`src/rtl/tt_um_ram_loader.sv`:
```
// Byte-stream loader for the 16-byte DFF RAM.
// Accepts bytes over a valid/ready handshake and writes them to consecutive
// RAM addresses from 0, keeping an 8-bit additive checksum. While no session
// is in progress the CPU's MAR/data/control pass straight through to the RAM.
//
// Ports:
//   clk, rst_n          clock, synchronous active-low reset
//   ena                 global enable; when low all state holds
//   start, abort        begin a session / cancel a session in progress
//   in_valid, in_data   byte stream input; in_ready accepts it
//   cpu_*               CPU-side RAM controls, forwarded when the loader is idle
//   ram_*               RAM port (mar, data_in, lr_n, ce_n)
//   busy, done          session in progress / session finished
//   checksum            sum mod 256 of the bytes accepted this session
module tt_um_ram_loader #(
  parameter int unsigned RAM_BYTES = 16,
  parameter int unsigned ADDR_BITS = 4
) (
  input  logic                 clk,
  input  logic                 rst_n,
  input  logic                 ena,
  input  logic                 start,
  input  logic                 abort,
  input  logic                 in_valid,
  input  logic [7:0]           in_data,
  output logic                 in_ready,
  input  logic [ADDR_BITS-1:0] cpu_mar,
  input  logic [7:0]           cpu_data,
  input  logic                 cpu_lr_n,
  input  logic                 cpu_ce_n,
  output logic [ADDR_BITS-1:0] ram_mar,
  output logic [7:0]           ram_data,
  output logic                 ram_lr_n,
  output logic                 ram_ce_n,
  output logic                 busy,
  output logic                 done,
  output logic [7:0]           checksum
);

  typedef enum logic [1:0] {StIdle, StLoad, StFlush, StDone} state_e;

  localparam logic [ADDR_BITS-1:0] LastAddr = ADDR_BITS'(RAM_BYTES - 1);

  state_e                 state_q, state_d;
  logic [ADDR_BITS-1:0]   addr_cnt_q, addr_cnt_d;
  logic [7:0]             checksum_q, checksum_d;
  logic                   wr_pend_q, wr_pend_d;
  logic [ADDR_BITS-1:0]   wr_addr_q, wr_addr_d;
  logic [7:0]             wr_data_q, wr_data_d;
  logic                   accept;
  logic                   loader_owns;

  assign in_ready = ena && (state_q == StLoad) && !abort;
  assign accept   = in_valid && in_ready;

  always_comb begin
    state_d    = state_q;
    addr_cnt_d = addr_cnt_q;
    checksum_d = checksum_q;
    wr_pend_d  = wr_pend_q;
    wr_addr_d  = wr_addr_q;
    wr_data_d  = wr_data_q;

    if (ena) begin
      // A pending write lasts exactly one enabled cycle unless refilled.
      wr_pend_d = accept;
      if (accept) begin
        wr_addr_d  = addr_cnt_q;
        wr_data_d  = in_data;
        checksum_d = checksum_q + in_data;
        addr_cnt_d = addr_cnt_q + 1'b1;
      end

      unique case (state_q)
        StIdle, StDone: begin
          if (start) begin
            state_d    = StLoad;
            addr_cnt_d = '0;
            checksum_d = '0;
          end
        end
        StLoad: begin
          if (abort) begin
            state_d = StIdle;
          end else if (accept && (addr_cnt_q == LastAddr)) begin
            state_d = StFlush;
          end
        end
        StFlush: state_d = StDone;
        default: state_d = StIdle;
      endcase
    end
  end

  always_ff @(posedge clk) begin
    if (!rst_n) begin
      state_q    <= StIdle;
      addr_cnt_q <= '0;
      checksum_q <= '0;
      wr_pend_q  <= 1'b0;
      wr_addr_q  <= '0;
      wr_data_q  <= '0;
    end else begin
      state_q    <= state_d;
      addr_cnt_q <= addr_cnt_d;
      checksum_q <= checksum_d;
      wr_pend_q  <= wr_pend_d;
      wr_addr_q  <= wr_addr_d;
      wr_data_q  <= wr_data_d;
    end
  end

  // Keep the port after an abort until the last accepted byte is written.
  assign loader_owns = (state_q == StLoad) || (state_q == StFlush) || wr_pend_q;

  always_comb begin
    ram_mar  = cpu_mar;
    ram_data = cpu_data;
    ram_lr_n = cpu_lr_n;
    ram_ce_n = cpu_ce_n;
    if (loader_owns) begin
      ram_mar  = wr_addr_q;
      ram_data = wr_data_q;
      ram_lr_n = ~wr_pend_q;
      ram_ce_n = 1'b1;
    end
  end

  assign busy     = (state_q == StLoad) || (state_q == StFlush);
  assign done     = (state_q == StDone);
  assign checksum = checksum_q;

endmodule

```
`config.mk`:
```
export PLATFORM = ihp-sg13g2
export DESIGN_NAME = tt_um_ram_loader
export DESIGN_NICKNAME = d
export VERILOG_FILES = /design/src/rtl/tt_um_ram_loader.sv
export SDC_FILE = /design/constraint.sdc
export NUM_CORES = 1
export LEC_CHECK = 0
export BUFFER_PORTS_ARGS = -buffer_cell sg13g2_buf_4
export CAP_MARGIN = 20
export CORE_MARGIN = 20
export CORE_UTILIZATION = 34
export CTS_BUF_LIST = sg13g2_buf_16
export CTS_CLUSTER_SIZE = 7
export DETAILED_ROUTE_END_ITERATION = 8
export SETUP_SLACK_MARGIN = 0.2
export SLEW_MARGIN = 10
export SYNTH_ARGS = -nofsm -noshare
export SYNTH_HDL_FRONTEND = slang
export SYNTH_SLANG_ARGS = --single-unit
```
`constraint.sdc`:
```
create_clock -name clk -period 1.4 [get_ports clk]
set_input_delay 0.28 -clock clk [delete_from_list [all_inputs] [get_ports clk]]
set_output_delay 0.28 -clock clk [all_outputs]
set_load 0.01 [all_outputs]
```
==> metrics.cfg, run 1 <==
[outcome]
outcome = finished clean

[cells_and_area]
final_common_cell = buf_4
antenna_cells = 0
drive_gt1_share_pct = 26.9
final_cell_mix = buf_4 (52), buf_1 (31), nand2_1 (30)
num-nets-final = 349
final_cells = 320
area_growth_pct = 50.4

[power_and_ir_drop]
p_leak_nw = 279
power_density_mw_per_mm2 = 437
ir_worst_vdd_v = 0.0147

[detailed_routing]
drt_wl_total_um = 6850
avgRoutedWirePerCell_um = 21.4
num_vias = 1648
drc_errors = 0
drtAntennaViolNets = 0
drtPass1Iterations = 4
routed_via_density = 5.15
initialDrtViolationCount = 89

[clock_network]
clk_latency_ns = 0.14
numCtsBuffers = 5
tritoncts = built
clockBufferDepth = 2
clkSinkCount = 27
cts.reportedPaths.clkPinSlew_ns = 0.02
cts_hold_buf = 0
clock-root-buffer = buf_16
h-tree-depth = 2

[hold_path]
min_from = wr_addr_q[0]
hp-class = reg -> reg

[critical_path]
r2r_cells = 9
r2r-end = checksum[4]
crit_required_ns = 1.12
critPathArrivalTime_ns = 1.01
reg2reg_from = checksum[1]
startpoint = state_q[1]
worst-setup-path-type = reg -> out
cp-start-kind = flop
end_kind = output pin
cp_max_fo = 2
crit_end = busy
regToRegSetupSlack_ns = 0.13

[timing]
worstMarginPinSlew_ns = 0.182
post-route-min-period_ns = 1.29
slew_headroom_pct = 92.7
fmax_mhz = 772
grt_setup_unrepaired = true
period_share_pct = 92.5
setup_viol = 0
tns_ns = 0
drv_fanout = 0
finalMaxSlewViolations = 0
finalHoldViolCount = 0
fin_skew_ns = 0.00156

[floorplanning]
rows = 24
io_pins = 53
die_w_um = 135
fp.dieH_um = 135
taps = 0
initial_core_util_pct = 35.9
core-area_mm2 = 0.00862
dieArea_mm2 = 0.0183

[global_routing]
grt_pass1_wl_um = 10500
grt-ovfl-total = 0
grt_usage_pct = 5.11
grt_pass1_vias = 1698
grt_max_degree = 9
antenna_found_initial = 0

[placed_design]
hpwl_um = 5410
gp_congestion = 0.474
place_inst = 290
portBuffers = 52

[synthesis]
syn_avg_cell_area_um2 = 15.2
netlist-cell-type-count = 29
ys_seq_area_share_pct = 42.8
netlist_instances = 204
yosysWarningCount = 1
synth_area_mm2 = 0.00309
synth_seq_cells = 27

[flow_run]
drv_cap = 0

[metal layers]
metal / vias to the layer above / GRT usage [%] / wire (um)
Metal5: - / 0 / 0
Metal4: 0 / 0 / 57
Metal3: 14 / 8.08 / 2990
Metal2: 701 / 13.0 / 3800
Metal1: 933 / - / -
[how the worst min path moves through the flow]
stage / endpoint / slack [ns] / depth (start not counted)
final: wr_addr_q[0] / 0.29 / 2
after global routing: wr_addr_q[1] / 0.31 / 2
after CTS: wr_data_q[1] / 0.30 / 2
after detailed placement: wr_data_q[1] / 0.29 / 2
after global placement: wr_data_q[1] / 0.29 / 2
after floorplan: wr_data_q[0] / 0.28 / 2
[state kept, by name, summed over array words and instances, names as in the netlist]
signal,cells
checksum,8
wr_data_q,8
addr_cnt_q,4
wr_addr_q,4
state_q,2
wr_pend_q,1
[report_power, final]
part / total (mW) / internal (mW) / switching (mW)
clock: 0.743 / 0.522 / 0.221
combinational: 0.232 / 0.131 / 0.101
sequential: 1.06 / 1.06 / 0.00426
total: 2.04 / 1.71 / 0.325
[worst max-delay path, cell delays in order, from the launching register on]
cell      delay (ns)
dfrbpq_2        0.18
xnor2_1         0.11
inv_1           0.06
buf_1           0.07
buf_1           0.06
buf_1           0.06
buf_1           0.06
buf_1           0.06
buf_1           0.06
buf_1           0.06
buf_4           0.09
[cell usage after synthesis]
library cell  count  share of area (%)
tiehi             1               0.23
nor2_1           20                4.7
nor4_1            3                1.1
and2_1            7                2.1
and4_1            3                1.4
inv_1             7                1.2
nand2b_1          3               0.88
buf_2             5                1.5
nor3_1            5                1.5
mux2_1           13                7.6
or2_1             2               0.59
or3_1             3                1.2
a221oi_1          5                2.3
a22oi_1           4                1.4
nand3b_1          2               0.82
and3_1            2               0.82
a21oi_1          17                5.0
nand3_1           9                2.6
a21o_1            2               0.82
nand4_1           1               0.35
dfrbpq_1         27                 43
xor2_1            5                2.3
a21oi_2           1               0.47
o21ai_1           8                2.3
nor4_2            1               0.70
nor2b_1           2               0.59
buf_1             5                1.2
xnor2_1           8                3.8
nand2_1          33                7.7
[cell families after synthesis]
group                     Yosys count  synth area share (%)
and+or+nand+nor                    96                  27.0
AOI/OAI and AO/OA                  37                  12.4
DFF                                27                  42.8
buffers and inverters              17                  3.87
xor gates and xnor gates           13                  6.10
muxes                              13                  7.63
other                               1                 0.235
[repair_timing]
action / 4_1_cts / 5_1_grt
setup buffers: 15 / 9
pin swaps: 8 / 14
setup endpoints to repair: 16 / 38
gates resized for setup: 11 / 19
endpoints found under the hold margin: 0 / 0
[stage by stage]
| stage | setup slack [ns] | power, mW | hold WS, ns | utilization (%) | area [um2] |
|---|---|---|---|---|---|
| global placement | 0.0824 | 1.27 | 0.290 | 47.5 | 4090 |
| global route | 0.0342 | 2.09 | 0.311 | 54.0 | 4650 |
| CTS | 0.0890 | 2.05 | 0.299 | 52.3 | 4510 |
| finish | 0.105 | 2.04 | 0.295 | 54.0 | 4650 |
| detailed placement | 0.0506 | 1.28 | 0.293 | 47.5 | 4090 |
| floorplan | 0.217 | 1.16 | 0.277 | - | 3290 |
[final cells by class]
cell class	count	area, um2
Clock inverter	1	5.44
Sequential cell	27	1330
Clock buffer	5	227
Timing Repair Buffer	94	1140
Multi-Input combinational cell	159	1720
Inverter	7	38.1
Fill cell	500	3970
Tie cell	27	196
Note: power is estimated with default switching activity, not from simulation.
==> inputs of run 2 (changes only) <==
PLACE_DENSITY_LB_ADDON = 0.1   (was not set)
==> metrics.cfg, run 2 (synthesis results as in run 1) <==
[critical_path]
critPathMaxStageDelay_ns = 0.18
worst-setup-path-type = reg -> out
crit_slowest_cell = dfrbpq_2
cp_max_fo = 2
critPathArrivalTime_ns = 1.03
crit_required_ns = 1.12
end_kind = output pin
crit_top_cell = buf_1
crit_chain = xnor2_1, inv_1, buf_1, buf_1, buf_1, buf_1, buf_1, buf_1, buf_2, buf_8
regToRegSetupSlack_ns = 0.22
cp-start-kind = flop

[timing]
setup_viol = 0
period_share_pct = 93.3
finalMaxSlewViolations = 0
post-route-min-period_ns = 1.31
fmax_mhz = 766
fin_skew_ns = 0.000799
grt_setup_unrepaired = true
drv_fanout = 0
worstMarginPinSlew_ns = 0.197
tns_ns = 0
slew_headroom_pct = 92.1
finalHoldViolCount = 0

[cells_and_area]
final_common_cell = buf_4
antenna_cells = 0
num-fill-cells = 504
final_cell_mix = buf_4 (49), nand2_1 (32), tiehi (27)
area_growth_pct = 48.4
num-nets-final = 340
drive_gt1_share_pct = 27.0

[floorplanning]
rows = 24
io_pins = 53
die_w_um = 135
taps = 0
initial_core_util_pct = 35.9
dieArea_mm2 = 0.0183
fp.dieH_um = 135
core-area_mm2 = 0.00862

[placed_design]
portBuffers = 52
hpwl_um = 5440
gp_congestion = 0.489

[detailed_routing]
initialDrtViolationCount = 73
drtAntennaViolNets = 0
routed_via_density = 5.31
drc_errors = 0
avgRoutedWirePerCell_um = 21.9
num_vias = 1650
drtPass1Iterations = 4
drt_wl_total_um = 6820

[clock_network]
h-tree-depth = 2
tritoncts = built
clkSinkCount = 27
clock-root-buffer = buf_16
clockBufferDepth = 2
numCtsBuffers = 5
cts.reportedPaths.clkPinSlew_ns = 0.02
clk_latency_ns = 0.13

[power_and_ir_drop]
p_leak_nw = 283
power_density_mw_per_mm2 = 444
totalPowerFinal_mw = 2.04
ir_worst_vdd_v = 0.00280

[global_routing]
grt-ovfl-total = 0
grt_pass1_wl_um = 10700
grt_max_degree = 9
grt_usage_pct = 5.25
antenna_found_initial = 0
grt_pass1_vias = 1732

[flow_run]
drv_cap = 0

[hold_path]
hp-class = reg -> reg

[outcome]
outcome = finished clean

-- run 2: cell count changes in the layout (fill, tap and decap cells not counted), sizes merged --
cell | previous run | this run
buf | 99 | 90
-- run 2: power by group --
group          switching, mW  internal [mW]  total (mW)
clock                  0.223          0.522       0.746
combinational         0.0994          0.133       0.232
sequential           0.00430           1.06        1.06
total                  0.327           1.71        2.04
-- run 2: area by class of cell --
cell class              count  area (um2)  area share [%]
multi-input cells         159        1700            37.0
inverters                   7        38.1           0.830
tie cells                  27         196            4.27
clock inverters             1        5.44           0.119
clock buffers               5         227            4.94
flip-flops and latches     27        1330            29.0
repair buffers             85        1100            23.9
-- run 2: final timing paths --
| path | startpoint | to | depth (start not counted) |
|---|---|---|---|
| hold / removal | wr_data_q[3] | wr_data_q[3] | 2 |
| setup / recovery | state_q[1] | busy | 10 |
| setup reg to reg | checksum[1] | checksum[4] | 8 |
| hold reg to reg | wr_data_q[3] | wr_data_q[3] | 2 |
-- run 2: routing by layer --
metal | wire, um | vias up | GRT usage (%)
Metal1 | - | 916 | -
Metal3 | 3050 | 11 | 8.30
Metal5 | 0 | - | 0
Metal2 | 3740 | 723 | 13.3
Metal4 | 33 | 0 | 0
-- run 2: repair_timing --
item / in CTS / in global routing
setup buffers: 13 / 4
gates cloned: 0 / 0
pin swaps: 6 / 10
gates resized for setup: 7 / 20
setup endpoints to repair: 15 / 38
hold buffers: 0 / 0
-- run 2: worst max-delay path: cells and delay by family (launching register included) --
family,cells,cell delay (ns)
buf+inv,9,0.60
xor+xnor,1,0.10
flops,1,0.18
-- run 2: metrics by stage --
step           hold WS (ns)  cells  setup WS (ns)  util (%)  cell area (um2)
4_1_cts               0.301    307         0.0833      51.8             4470
2_1_floorplan         0.277    230          0.217         -             3290
3_5_place_dp          0.294    288         0.0433      47.5             4100
5_1_grt               0.313    311         0.0351      53.2             4590
3_3_place_gp          0.287    288         0.0764      47.5             4100
6_report              0.298    311         0.0943      53.2             4590
